### config.mk
export PLATFORM = asap7
export DESIGN_NAME = alu_issue_sched_flat
export DESIGN_NICKNAME = d
export VERILOG_FILES = /design/src/rtl/alu_issue_sched_if.sv /design/src/rtl/alu_issue_sched.sv /design/src/flat_wrapper.sv
export SDC_FILE = /design/constraint.sdc
export NUM_CORES = 1
export LEC_CHECK = 0
export BUFFER_PORTS_ARGS = -buffer_cell BUFx2_ASAP7_75t_R
export CAP_MARGIN = 20
export CORE_MARGIN = 1
export CORE_UTILIZATION = 30
export CORNER = TC
export DETAILED_ROUTE_END_ITERATION = 12
export PLACE_DENSITY = 0.52
export REMOVE_ABC_BUFFERS = 1
export SYNTH_ARGS = -nofsm -noshare
export SYNTH_HDL_FRONTEND = slang
export SYNTH_SLANG_ARGS = --single-unit
export TNS_END_PERCENT = 20
### constraint.sdc
# times in ps, capacitances in fF
create_clock -name clk -period 500 [get_ports clk]
set_clock_uncertainty 5 [all_clocks]
set_input_delay 75 -clock clk [delete_from_list [all_inputs] [get_ports clk]]
set_output_delay 75 -clock clk [all_outputs]
set_load 10 [all_outputs]
### src/rtl/alu_issue_sched_if.sv
// Signal bundle between the ALU reservation station and its neighbours:
// dispatch, CDB broadcast, the combinational ALU and the CDB arbiter.
interface alu_issue_sched_if #(
    parameter int DEPTH = 4,
    parameter int TAG_W = 5
);
    localparam int CNT_W = $clog2(DEPTH + 1);

    logic             flush;

    logic             disp_valid;
    logic             disp_ready;
    logic [3:0]       disp_op;
    logic [TAG_W-1:0] disp_tag;
    logic             disp_a_rdy;
    logic [31:0]      disp_a_val;
    logic [TAG_W-1:0] disp_a_tag;
    logic             disp_b_rdy;
    logic [31:0]      disp_b_val;
    logic [TAG_W-1:0] disp_b_tag;

    logic             cdb_valid;
    logic [TAG_W-1:0] cdb_tag;
    logic [31:0]      cdb_data;

    logic [3:0]       alu_op;
    logic [31:0]      alu_a;
    logic [31:0]      alu_b;
    logic [31:0]      alu_result;

    logic             res_valid;
    logic             res_ready;
    logic [TAG_W-1:0] res_tag;
    logic [31:0]      res_data;

    logic [CNT_W-1:0] rs_count;

    modport slave (
        input  flush,
        input  disp_valid, disp_op, disp_tag,
        input  disp_a_rdy, disp_a_val, disp_a_tag,
        input  disp_b_rdy, disp_b_val, disp_b_tag,
        input  cdb_valid, cdb_tag, cdb_data,
        input  alu_result, res_ready,
        output disp_ready, alu_op, alu_a, alu_b,
        output res_valid, res_tag, res_data, rs_count
    );

    modport master (
        output flush,
        output disp_valid, disp_op, disp_tag,
        output disp_a_rdy, disp_a_val, disp_a_tag,
        output disp_b_rdy, disp_b_val, disp_b_tag,
        output cdb_valid, cdb_tag, cdb_data,
        output alu_result, res_ready,
        input  disp_ready, alu_op, alu_a, alu_b,
        input  res_valid, res_tag, res_data, rs_count
    );
endinterface

### src/rtl/alu_issue_sched.sv
// ALU reservation station: buffers dispatched uops, wakes operands off the CDB,
// issues the oldest ready uop to the ALU and holds its result for the CDB arbiter.
module alu_issue_sched #(
    parameter int DEPTH = 4,
    parameter int TAG_W = 5
) (
    input  logic             clk,
    input  logic             rst_n,
    alu_issue_sched_if.slave bus
);
    localparam int CNT_W = $clog2(DEPTH + 1);
    localparam int IDX_W = (DEPTH > 1) ? $clog2(DEPTH) : 1;

    typedef struct packed {
        logic             valid;
        logic [3:0]       op;
        logic [TAG_W-1:0] tag;
        logic             a_rdy;
        logic [31:0]      a_val;
        logic [TAG_W-1:0] a_tag;
        logic             b_rdy;
        logic [31:0]      b_val;
        logic [TAG_W-1:0] b_tag;
    } entry_t;

    entry_t           ent_q   [DEPTH];
    entry_t           ent_d   [DEPTH];
    // older_q[i][j] set means entry i was dispatched before entry j
    logic [DEPTH-1:0] older_q [DEPTH];
    logic [DEPTH-1:0] older_d [DEPTH];
    logic             res_valid_q, res_valid_d;
    logic [TAG_W-1:0] res_tag_q, res_tag_d;
    logic [31:0]      res_data_q, res_data_d;
    logic [CNT_W-1:0] count_q, count_d;

    logic [DEPTH-1:0] rdy_vec;
    logic             disp_ready, can_issue, issue, issue_fire, alloc;
    logic [IDX_W-1:0] iss_idx, free_idx;

    assign disp_ready = (count_q != CNT_W'(DEPTH));
    assign can_issue  = !res_valid_q || bus.res_ready;
    assign alloc      = bus.disp_valid && disp_ready && !bus.flush;
    assign issue_fire = issue && !bus.flush;

    always_comb begin
        rdy_vec  = '0;
        issue    = 1'b0;
        iss_idx  = '0;
        free_idx = '0;
        for (int i = 0; i < DEPTH; i++) begin
            rdy_vec[i] = ent_q[i].valid && ent_q[i].a_rdy && ent_q[i].b_rdy;
        end
        // The oldest ready entry is the one older than every other ready entry
        for (int i = 0; i < DEPTH; i++) begin
            if (rdy_vec[i] && (((older_q[i] | (DEPTH'(1) << i)) & rdy_vec) == rdy_vec)) begin
                issue   = can_issue;
                iss_idx = IDX_W'(i);
            end
        end
        for (int i = DEPTH - 1; i >= 0; i--) begin
            if (!ent_q[i].valid) begin
                free_idx = IDX_W'(i);
            end
        end
    end

    always_comb begin
        ent_d       = ent_q;
        older_d     = older_q;
        res_valid_d = res_valid_q;
        res_tag_d   = res_tag_q;
        res_data_d  = res_data_q;
        count_d     = count_q + CNT_W'(alloc) - CNT_W'(issue_fire);

        for (int i = 0; i < DEPTH; i++) begin
            if (ent_q[i].valid && !ent_q[i].a_rdy && bus.cdb_valid && (ent_q[i].a_tag == bus.cdb_tag)) begin
                ent_d[i].a_rdy = 1'b1;
                ent_d[i].a_val = bus.cdb_data;
            end
            if (ent_q[i].valid && !ent_q[i].b_rdy && bus.cdb_valid && (ent_q[i].b_tag == bus.cdb_tag)) begin
                ent_d[i].b_rdy = 1'b1;
                ent_d[i].b_val = bus.cdb_data;
            end
        end

        if (issue_fire) begin
            ent_d[iss_idx].valid = 1'b0;
            res_valid_d          = 1'b1;
            res_tag_d            = ent_q[iss_idx].tag;
            res_data_d           = bus.alu_result;
        end else if (bus.res_ready) begin
            res_valid_d = 1'b0;
        end

        // A dispatching operand may be satisfied by the CDB broadcast of the same cycle
        if (alloc) begin
            ent_d[free_idx].valid = 1'b1;
            ent_d[free_idx].op    = bus.disp_op;
            ent_d[free_idx].tag   = bus.disp_tag;
            ent_d[free_idx].a_rdy = bus.disp_a_rdy || (bus.cdb_valid && (bus.cdb_tag == bus.disp_a_tag));
            ent_d[free_idx].a_val = bus.disp_a_rdy ? bus.disp_a_val : bus.cdb_data;
            ent_d[free_idx].a_tag = bus.disp_a_tag;
            ent_d[free_idx].b_rdy = bus.disp_b_rdy || (bus.cdb_valid && (bus.cdb_tag == bus.disp_b_tag));
            ent_d[free_idx].b_val = bus.disp_b_rdy ? bus.disp_b_val : bus.cdb_data;
            ent_d[free_idx].b_tag = bus.disp_b_tag;
            for (int j = 0; j < DEPTH; j++) begin
                older_d[j][free_idx] = 1'b1;
            end
            older_d[free_idx] = '0;
        end

        if (bus.flush) begin
            for (int i = 0; i < DEPTH; i++) begin
                ent_d[i].valid = 1'b0;
            end
            res_valid_d = 1'b0;
            count_d     = '0;
        end
    end

    always_ff @(posedge clk or negedge rst_n) begin
        if (!rst_n) begin
            for (int i = 0; i < DEPTH; i++) begin
                ent_q[i]   <= '0;
                older_q[i] <= '0;
            end
            res_valid_q <= 1'b0;
            res_tag_q   <= '0;
            res_data_q  <= '0;
            count_q     <= '0;
        end else begin
            ent_q       <= ent_d;
            older_q     <= older_d;
            res_valid_q <= res_valid_d;
            res_tag_q   <= res_tag_d;
            res_data_q  <= res_data_d;
            count_q     <= count_d;
        end
    end

    assign bus.disp_ready = disp_ready;
    assign bus.alu_op     = issue ? ent_q[iss_idx].op    : 4'd0;
    assign bus.alu_a      = issue ? ent_q[iss_idx].a_val : 32'd0;
    assign bus.alu_b      = issue ? ent_q[iss_idx].b_val : 32'd0;
    assign bus.res_valid  = res_valid_q;
    assign bus.res_tag    = res_tag_q;
    assign bus.res_data   = res_data_q;
    assign bus.rs_count   = count_q;
endmodule

### src/flat_wrapper.sv
// flat-port wrapper written by rule: the top's interface ports become plain ports
module alu_issue_sched_flat 
#(
    parameter int DEPTH = 4,
    parameter int TAG_W = 5
)
  (clk, rst_n, bus_flush, bus_disp_valid, bus_disp_op, bus_disp_tag, bus_disp_a_rdy, bus_disp_a_val, bus_disp_a_tag, bus_disp_b_rdy, bus_disp_b_val, bus_disp_b_tag, bus_cdb_valid, bus_cdb_tag, bus_cdb_data, bus_alu_result, bus_res_ready, bus_disp_ready, bus_alu_op, bus_alu_a, bus_alu_b, bus_res_valid, bus_res_tag, bus_res_data, bus_rs_count);
  alu_issue_sched_if #(.DEPTH(DEPTH), .TAG_W(TAG_W)) bus_i ();
  input  logic clk;
  input  logic rst_n;
  input wire logic [$bits(bus_i.flush)-1:0] bus_flush;
  input wire logic [$bits(bus_i.disp_valid)-1:0] bus_disp_valid;
  input wire logic [$bits(bus_i.disp_op)-1:0] bus_disp_op;
  input wire logic [$bits(bus_i.disp_tag)-1:0] bus_disp_tag;
  input wire logic [$bits(bus_i.disp_a_rdy)-1:0] bus_disp_a_rdy;
  input wire logic [$bits(bus_i.disp_a_val)-1:0] bus_disp_a_val;
  input wire logic [$bits(bus_i.disp_a_tag)-1:0] bus_disp_a_tag;
  input wire logic [$bits(bus_i.disp_b_rdy)-1:0] bus_disp_b_rdy;
  input wire logic [$bits(bus_i.disp_b_val)-1:0] bus_disp_b_val;
  input wire logic [$bits(bus_i.disp_b_tag)-1:0] bus_disp_b_tag;
  input wire logic [$bits(bus_i.cdb_valid)-1:0] bus_cdb_valid;
  input wire logic [$bits(bus_i.cdb_tag)-1:0] bus_cdb_tag;
  input wire logic [$bits(bus_i.cdb_data)-1:0] bus_cdb_data;
  input wire logic [$bits(bus_i.alu_result)-1:0] bus_alu_result;
  input wire logic [$bits(bus_i.res_ready)-1:0] bus_res_ready;
  output wire logic [$bits(bus_i.disp_ready)-1:0] bus_disp_ready;
  output wire logic [$bits(bus_i.alu_op)-1:0] bus_alu_op;
  output wire logic [$bits(bus_i.alu_a)-1:0] bus_alu_a;
  output wire logic [$bits(bus_i.alu_b)-1:0] bus_alu_b;
  output wire logic [$bits(bus_i.res_valid)-1:0] bus_res_valid;
  output wire logic [$bits(bus_i.res_tag)-1:0] bus_res_tag;
  output wire logic [$bits(bus_i.res_data)-1:0] bus_res_data;
  output wire logic [$bits(bus_i.rs_count)-1:0] bus_rs_count;
  assign bus_i.flush = bus_flush;
  assign bus_i.disp_valid = bus_disp_valid;
  assign bus_i.disp_op = bus_disp_op;
  assign bus_i.disp_tag = bus_disp_tag;
  assign bus_i.disp_a_rdy = bus_disp_a_rdy;
  assign bus_i.disp_a_val = bus_disp_a_val;
  assign bus_i.disp_a_tag = bus_disp_a_tag;
  assign bus_i.disp_b_rdy = bus_disp_b_rdy;
  assign bus_i.disp_b_val = bus_disp_b_val;
  assign bus_i.disp_b_tag = bus_disp_b_tag;
  assign bus_i.cdb_valid = bus_cdb_valid;
  assign bus_i.cdb_tag = bus_cdb_tag;
  assign bus_i.cdb_data = bus_cdb_data;
  assign bus_i.alu_result = bus_alu_result;
  assign bus_i.res_ready = bus_res_ready;
  assign bus_disp_ready = bus_i.disp_ready;
  assign bus_alu_op = bus_i.alu_op;
  assign bus_alu_a = bus_i.alu_a;
  assign bus_alu_b = bus_i.alu_b;
  assign bus_res_valid = bus_i.res_valid;
  assign bus_res_tag = bus_i.res_tag;
  assign bus_res_data = bus_i.res_data;
  assign bus_rs_count = bus_i.rs_count;
  alu_issue_sched #(.DEPTH(DEPTH), .TAG_W(TAG_W)) u_core (.clk(clk), .rst_n(rst_n), .bus(bus_i));
endmodule
==> reports/metrics.csv, run 1 <==
metric,value,unit
first-pass GRT wire length,14.10,mm
detailed-routed wire length on M4,1.229,mm
IO Pins,270,
simple-gate share of the synthesized area,8.679,%
FMAX,1880,MHz
Place WS,29.22,ps
WL final,10.08,mm
Syn Inst Count,1938,
Die Span X,33.94,um
Critical Path Sink Type,output port,
Worst Path Arrival,452,ps
H-Tree Depth,1,
syn avg cell area,0.1579,um2
clock latency on the worst-skew pair,99,ps
grt ovf,0,
critical path class,flip-flop to output port,
DR DRC count,0,
XOR/XNOR Fraction of Synth Area,2.734,%
Adder-Cell Fraction of Synth Area,0.06669,%
synth warn,1,
routability cong.,0.5606,
final setup fails,68,
failing checks,setup timing,
ys async rst share,100.0,%
area grow syn2layout,21.33,%
Clock Root Buffer,BUFx8,
Die H,33.94,um
crit start category,flip-flop,
min-delay worst type,primary input to flip-flop,
Detail Route Antenna Nets,0,
fill cell count,4685,
WL per Instance,3.384,um
Port Buffers,269,
largest net degree at the start of global routing,82,
"Data required, critical path",420,ps
Peak VDD IR,3.426,mV
Initial Util,30.10,%
PD cells,11160,mW/mm2
clk buf depth,3,
# rows,118,
post-route setup slack,-31.82,ps
DR vias,24522,
dominant cell type by area after synthesis,DFFASRHQNx1,
post-synthesis compound-gate area fraction,29.53,%
Netlist Area Pre-Place,306.1,um2
status,"finished, violations left",
DR pass1 iterations,4,
Final Net Count,2827,
die area,0.001152,mm2
register area share after synthesis,49.17,%
cell area after layout,371.4,um2
DP Area,341.3,um2
layout cell share with drive strength beyond 1,39.78,%
critical path cell sequence,NOR3x1 > OA21x2 > BUFx10 > AND3x1 > AO21x1 > OAI21x1 > OA211x2 > BUFx6f,
Slew @ Worst Pin,201.2,ps
n_diodes,0,
Synth top area share,49.17,%
crit path max fanout,41,
main flop type after synthesis,DFFASRHQNx1,
dpl hpwl,5.827,mm
dominant cells by area after synthesis,"DFFASRHQNx1 49%, AO222x2 15%, AO21x1 4.9%, INVx1 4.6%, BUFx2 3.0%",
RSZ-0062 raised after global routing,true,
final hold viol count,0,
Via density,8.234,
Synth cell types,43,
CP top delay family,compound AO/OA/AOI/OAI gates,
clk slew on worst S/H paths,20,ps
Slew HR,37.11,%
leakage,0.2909,uW
M3 wire len,4.855,mm
Iter 0 DRT Violations,737,
Buf/Inv on CP,2,
Max stage delay on crit path,76,ps
via count of the first global-routing pass,21398,
Placeable Area,0.001017,mm2
"slowest stage cell, crit path",DFFASRHQNx1,
max cap viols,0,
total CTS buffers,24,
synthesized flop and latch total,397,
M2 Wirelength,3.669,mm
CTS tree,built,
Design Power,4144,uW
Final Max Slew Viols,0,
Tcrit/Tclk final,106.4,%
post-route minimum period,531.8,ps
GR Util All Layers,10.01,%
clock sinks,397,
main combinational cell family by area after synthesis,compound AO/OA/AOI/OAI gates,
## Yosys cell counts, drive strengths merged, types with 6 or more instances
| cell | instances |
|---|---|
| INV | 328 |
| BUF | 176 |
| XOR2 | 8 |
| OR4 | 18 |
| AOI21 | 14 |
| AND2 | 58 |
| OAI21 | 77 |
| OR2 | 6 |
| NAND2 | 12 |
| AOI22 | 9 |
| OA21 | 82 |
| AO222 | 256 |
| AO21 | 181 |
| XNOR2 | 44 |
| NOR2 | 83 |
| OA211 | 69 |
| OR3 | 6 |
| AND3 | 88 |
| DFFASRHQN | 397 |
## path summary, 6_finish.rpt
kind	from	endpoint	slack, ps	cells after the start
min in group asynchronous	rst_n	u_core.ent_q[195]	14	3
min reg2reg	u_core.older_q[4]	u_core.older_q[4]	53	1
max in group asynchronous	rst_n	u_core.ent_q[4]	335	4
max reg2reg	u_core.ent_q[295]	u_core.bus.res_data[12]	47	9
max	u_core.ent_q[209]	bus_alu_a[27]	-32	8
min	bus_alu_result[25]	u_core.bus.res_data[25]	4	3
## cells by family (layout without fill, tap and decap cells)
| logic type | after synthesis | in the layout |
|---|---|---|
| DFF | 397 | 397 |
| and+or+nand+nor | 287 | 287 |
| xor gates and xnor gates | 52 | 52 |
| adders and majority gates | 1 | 1 |
| AOI/OAI and AO/OA | 696 | 696 |
| other | 1 | 397 |
| buffers and inverters | 504 | 852 |
## sequential cells by signal (all words and copies together), names as in the netlist
signal and flops:
u_core.older_q 12, u_core.bus.res_data 32, u_core.bus.res_tag 5, u_core.ent_q 344
u_core.bus.res_valid 1, u_core.bus.rs_count 3
## layer usage
layer	track usage, %	share of wire, %	vias up
M2	24.12	36	14042
M5	2.136	3.2	0
M3	20.00	48	2131
M6	0	0	0
M7	0	0	-
M4	2.737	12	263
M1	-	-	8086
## cell type report
type | instances | area, um2 | share of cell area, %
Sequential cell | 397 | 150.5 | 40.52
Multi-Input combinational cell | 1036 | 125.9 | 33.89
Timing Repair Buffer | 482 | 45.14 | 12.15
Tie cell | 397 | 17.36 | 4.676
Inverter | 328 | 14.41 | 3.879
Tap cell | 296 | 8.631 | 2.324
Clock buffer | 35 | 8.602 | 2.316
Clock inverter | 7 | 0.9040 | 0.2434
## power breakdown
group	switching [uW]	internal (uW)	leakage [uW]
clock network	351	364	0.0140
logic	964	926	0.211
registers	209	1330	0.0656
total	1520	2620	0.291
## cell usage in the layout, fill, tap and decap left out, types with 14 or more instances in the layout
master / n
BUFx2: 331
INVx1: 325
TIEHIx1: 397
OAI21x1: 77
AND2x2: 51
AO222x2: 256
OA211x2: 69
NOR2x1: 83
OR4x1: 17
AOI21x1: 14
XNOR2x2: 42
BUFx6f: 85
DFFASRHQNx1: 397
AND3x1: 87
BUFx3: 53
BUFx16f: 23
AO21x1: 172
OA21x2: 82
## repair_timing
action | in CTS | in global routing
hold buffers | 115 | 10
setup buffers | 22 | 14
hold endpoints to repair | 334 | 17
cloned | 7 | 5
setup endpoints to repair | 68 | 68
pin swaps | 79 | 17
resized for setup | 226 | 31
## per-stage QoR
step | TNS [ps] | hold WS [ps] | utilization, % | instances
5_1_grt | -2319 | 0.1765 | 36.53 | 2978
2_1_floorplan | -23128 | 48.84 | - | 2158
3_3_place_gp | 0 | 52.85 | 33.57 | 2764
6_report | -1518 | 4.121 | 36.53 | 2978
4_1_cts | -1076 | 0.007022 | 36.18 | 2950
3_5_place_dp | 0 | 53.99 | 33.57 | 2764
## worst reg2reg max path, delay by kind of cell (launching register included)
| kind | cells | stage delay [ps] |
|---|---|---|
| buf+inv | 4 | 199 |
| compound gates | 4 | 141 |
| flops | 1 | 69 |
| simple gates | 1 | 29 |
No activity file was read; power rests on OpenSTA's default activity.
==> run 2, diff against run 1 <==
--- a/config.mk
+++ b/config.mk
@@ -11,8 +11,10 @@
 export CORE_UTILIZATION = 30
 export CORNER = TC
 export DETAILED_ROUTE_END_ITERATION = 12
+export MAX_ROUTING_LAYER = M5
 export PLACE_DENSITY = 0.52
 export REMOVE_ABC_BUFFERS = 1
+export SKIP_CTS_REPAIR_TIMING = 1
 export SYNTH_ARGS = -nofsm -noshare
 export SYNTH_HDL_FRONTEND = slang
 export SYNTH_SLANG_ARGS = --single-unit
==> reports/metrics.csv, run 2 (synthesis gave the netlist of run 1 again) <==
metric,value,unit,change
clock sinks,397,,unchanged
detailed-routed wire length on M4,1.254,mm,+2.0%
Final Net Count,2775,,-1.8%
Initial Util,30.10,%,unchanged
clk buf depth,3,,unchanged
top sig layer,M5,,
dpl hpwl,6.038,mm,+3.6%
max FFs per register,344,,unchanged
DR vias,24329,,-0.79%
failing checks,setup timing,,
# rows,118,,unchanged
crit path max fanout,30,,-27%
die area,0.001152,mm2,unchanged
area grow syn2layout,19.28,%,
Die Span X,33.94,um,unchanged
H-Tree Depth,1,,unchanged
Peak VDD IR,3.827,mV,+12%
leakage,0.2773,uW,-4.7%
Slew HR,34.88,%,-2.2 points
Iter 0 DRT Violations,824,,+12%
Detail Route Antenna Nets,0,,unchanged
PD cells,11310,mW/mm2,+1.4%
"Data required, critical path",420,ps,about the same
most frequent CP cell,OA21x2,,
"slowest stage cell, crit path",DFFASRHQNx1,,
Post-Layout Cell Count,2928,,-1.7%
largest net degree at the start of global routing,76,,-7.3%
critical path cell sequence,OR3x1 > OA21x2 > AO22x2 > OA21x2 > BUFx6f > OA211x2 > BUFx2,,
M2 Wirelength,3.693,mm,+0.65%
DR pass1 iterations,4,,unchanged
Worst Path Arrival,450,ps,-2 ps
Die H,33.94,um,unchanged
layout cell share with drive strength beyond 1,38.60,%,-1.2 points
Design Power,4130,uW,-0.34%
Critical Path Sink Type,output port,,
first-pass GRT wire length,13.87,mm,-1.6%
Port Buffers,269,,unchanged
Via density,8.309,,+0.91%
FMAX,1888,MHz,+0.41%
min-delay worst type,primary input to flip-flop,,
Placeable Area,0.001017,mm2,unchanged
Tcrit/Tclk final,105.9,%,-0.43 points
WL final,9.987,mm,-0.89%
M3 wire len,4.708,mm,-3.0%
WL per Instance,3.411,um,+0.80%
total CTS buffers,24,,unchanged
Slew @ Worst Pin,208.4,ps,+7.122 ps
Reg with most FFs,u_core.ent_q,,
IO Pins,270,,unchanged
final hold viol count,0,,unchanged
GR Util All Layers,12.81,%,+2.8 points
placed cells,2770,,+0.22%
clock latency on the worst-skew pair,99,ps,about the same
critical path class,flip-flop to output port,,
RSZ-0062 raised after global routing,true,,
post-route setup slack,-29.65,ps,+2.170 ps
grt ovf,0,,unchanged
most frequent cells in the layout,"397 x DFFASRHQNx1, 397 x TIEHIx1, 325 x INVx1",,
post-layout util,35.91,%,-0.62 points
post-route minimum period,529.7,ps,-2.170 ps
DR DRC count,0,,unchanged
via count of the first global-routing pass,20871,,-2.5%
n_diodes,0,,unchanged
final setup fails,68,,unchanged
CTS tree,built,,
routability cong.,0.6226,,+11%
Clock Root Buffer,BUFx8,,
max cap viols,0,,unchanged
setup_tns,-1423,ps,+95.07 ps
crit start category,flip-flop,,
status,"finished, violations left",,
Final Max Slew Viols,0,,unchanged
Max stage delay on crit path,79,ps,+4 ps
clk slew on worst S/H paths,17,ps,-2 ps
## run 2: cell count changes in the layout (fill, tap and decap cells not counted), sizes merged
cell,change
BUF,-50
## run 2: report_power, final
part           total (uW)  leakage, uW  switching, uW  internal (uW)
clock                 738       0.0148            351            388
combinational        1850        0.197            953            894
sequential           1550       0.0656            214           1330
total                4130        0.277           1520           2610
## run 2: layout make-up
cell class / count / area (um2)
clock inverters: 7 / 0.7873
clock buffers: 37 / 9.229
multi-input cells: 1036 / 125.9
well taps: 296 / 8.631
inverters: 328 / 14.41
repair buffers: 430 / 38.35
fillers: 4804 / 651.7
flip-flops and latches: 397 / 150.5
tie cells: 397 / 17.36
## run 2: path summary, 6_finish.rpt
check | from | to | slack (ps) | cells past startpoint
setup / recovery | u_core.ent_q[333] | bus_alu_a[30] | -30 | 7
hold / removal | bus_disp_b_val[9] | u_core.ent_q[100] | 4 | 2
setup reg to reg | u_core.ent_q[37] | u_core.bus.res_tag[3] | 35 | 9
hold reg to reg | u_core.older_q[4] | u_core.older_q[4] | 53 | 1
max in group asynchronous | rst_n | u_core.bus.res_data[30] | 300 | 4
min in group asynchronous | rst_n | u_core.ent_q[9] | 8 | 3
## run 2: metal layers
metal | track usage, % | vias up
M5 | 2.453 | 0
M3 | 19.24 | 2068
M6 | - | 0
M2 | 23.16 | 14013
M1 | - | 7985
M7 | - | -
M4 | 3.421 | 263
## run 2: worst max-delay path, delay by kind of cell, from the launching register on
family,cells,cell delay (ps)
simple gates,1,41
compound gates,4,148
flops,1,79
buf+inv,2,67
## run 2: stage by stage
step	worst slack (ps)	hold WS, ps	cell area (um2)
2_1_floorplan	-245.9	48.84	307.8
3_3_place_gp	47.16	53.19	341.5
3_5_place_dp	44.23	52.32	341.5
4_1_cts	-64.15	-21.30	351.5
5_1_grt	-41.63	-0.03948	365.1
6_report	-29.65	4.073	365.1
==> run 3, diff against run 2 <==
--- a/config.mk
+++ b/config.mk
@@ -12,7 +12,7 @@
 export CORNER = TC
 export DETAILED_ROUTE_END_ITERATION = 12
 export MAX_ROUTING_LAYER = M5
-export PLACE_DENSITY = 0.52
+export PLACE_DENSITY = 0.58
 export REMOVE_ABC_BUFFERS = 1
 export SKIP_CTS_REPAIR_TIMING = 1
 export SYNTH_ARGS = -nofsm -noshare
==> reports/metrics.csv, run 3 (synthesis gave the netlist of run 1 again) <==
metric,value,unit,change
status,"finished, violations left",,
failing checks,setup timing,,
post-layout util,36.61,%,+0.70 points
Reg with most FFs,u_core.ent_q,,
CP Capture Point,bus_alu_a[23],,
crit start category,flip-flop,,
clock sinks,397,,unchanged
total CTS buffers,25,,+4.2%
via count of the first global-routing pass,20813,,-0.28%
GR Util All Layers,12.54,%,-0.27 points
grt ovf,0,,unchanged
die area,0.001152,mm2,unchanged
Slew @ Worst Pin,256.1,ps,+47.69 ps
M2 Wirelength,3.510,mm,-5.0%
routability cong.,0.6342,,+1.9%
WL final,10.10,mm,+1.1%
Via density,8.318,,+0.11%
Initial Util,30.10,%,unchanged
Placeable Area,0.001017,mm2,unchanged
Worst Path Arrival,480,ps,+30 ps
"Data required, critical path",420,ps,about the same
M3 wire len,4.752,mm,+0.93%
n_diodes,0,,unchanged
FMAX,1785,MHz,-5.4%
area grow syn2layout,21.60,%,
layout cell share with drive strength beyond 1,39.48,%,+0.87 points
Reg2Reg Launch Point,u_core.ent_q[257],,
RSZ-0062 raised after global routing,true,,
max cap viols,0,,unchanged
IO Pins,270,,unchanged
Clock Root Buffer,BUFx8,,
post-route minimum period,560.2,ps,+30.50 ps
dpl hpwl,5.963,mm,-1.2%
critical path launch point,u_core.ent_q[171],,
Design Power,4231,uW,+2.4%
Peak VDD IR,3.972,mV,+3.8%
reg2reg end,u_core.ent_q[19],,
first-pass GRT wire length,13.68,mm,-1.4%
Slew HR,19.98,%,-15 points
Iter 0 DRT Violations,871,,+5.7%
PD cells,11370,mW/mm2,+0.48%
fill cell count,4620,,-3.8%
detailed-routed wire length on M4,1.469,mm,+17%
Detail Route Antenna Nets,0,,unchanged
Port Buffers,269,,unchanged
clk buf depth,3,,unchanged
post-route setup slack,-60.15,ps,-30.50 ps
WL per Instance,3.404,um,-0.21%
placed cells,2768,,-0.072%
R2R depth,7,,-2
DR vias,24671,,+1.4%
Place WS,44.81,ps,+0.5811 ps
min-delay worst type,primary input to flip-flop,,
DR pass1 iterations,5,,+1
most frequent cells in the layout,"397 x DFFASRHQNx1, 397 x TIEHIx1, 325 x INVx1",,
max FFs per register,344,,unchanged
leakage,0.2935,uW,+5.8%
flop2flop setup slack,48,ps,+13 ps
clock latency on the worst-skew pair,101,ps,+2 ps
Tcrit/Tclk final,112.0,%,+6.1 points
critical path class,flip-flop to output port,,
Critical Path Sink Type,output port,,
H-Tree Depth,1,,unchanged
DR DRC count,0,,unchanged
final setup fails,68,,unchanged
hold_ws,3.750,ps,-0.3236 ps
Final Max Slew Viols,0,,unchanged
Post-Layout Cell Count,2966,,+1.3%
final hold viol count,0,,unchanged
clk slew on worst S/H paths,18,ps,about the same
Die Span X,33.94,um,unchanged
Die H,33.94,um,unchanged
# rows,118,,unchanged
CTS tree,built,,
crit path max fanout,49,,+63%
largest net degree at the start of global routing,93,,+22%
Final Net Count,2813,,+1.4%
run 3: changes by cell type in the layout (fill, tap and decap cells not counted), sizes merged:
cell / change
BUF: +39
CKINVDC: +1
INV: -2
run 3: final cells by class:
class                      count  area [um2]  area share, %
sequential                   397       150.5          40.43
multi-input combinational   1036       125.7          33.78
timing repair buffer         467       44.64          11.99
tie                          397       17.36          4.665
inverter                     328       14.41          3.870
clock buffer                  39       9.900          2.660
tap                          296       8.631          2.319
clock inverter                 6       1.050         0.2820
run 3: layer usage:
| layer | GRT usage, % | share of wire (%) |
|---|---|---|
| M2 | 23.01 | 35 |
| M3 | 18.75 | 47 |
| M4 | 3.192 | 15 |
| M5 | 2.288 | 3.6 |
| M6 | - | 0 |
| M7 | - | 0 |
run 3: power breakdown:
part | internal, uW | total, uW | switching [uW]
Sequential | 1330 | 1550 | 215
Combinational | 933 | 1900 | 971
Clock | 419 | 780 | 360
run 3: worst min-delay path by stage:
stage | start | end | cells past startpoint
after floorplan | rst_n | u_core.bus.res_data[0] | 0
after global placement | u_core.older_q[4] | u_core.older_q[4] | 1
after detailed placement | u_core.older_q[4] | u_core.older_q[4] | 1
after CTS | rst_n | u_core.ent_q[279] | 1
after global routing | bus_disp_a_val[29] | u_core.ent_q[158] | 2
final | bus_disp_b_val[16] | u_core.ent_q[193] | 2
run 3: metrics by stage:
stage          instance area, um2  setup TNS (ps)
6_report                    372.2           -2547
5_1_grt                     372.2           -3045
4_1_cts                     352.4           -3919
3_5_place_dp                341.4               0
3_3_place_gp                341.4               0
2_1_floorplan               307.8          -23128
run 3: worst max-delay path: stages (launching register included):
cell and delay [ps]:
DFFASRHQNx1 75, NOR3x1 27, BUFx3 26, AOI22x1 17, NAND2x2 27, BUFx16f 28
OA21x2 44, OAI21x1 13, OA211x2 42, BUFx6f 25
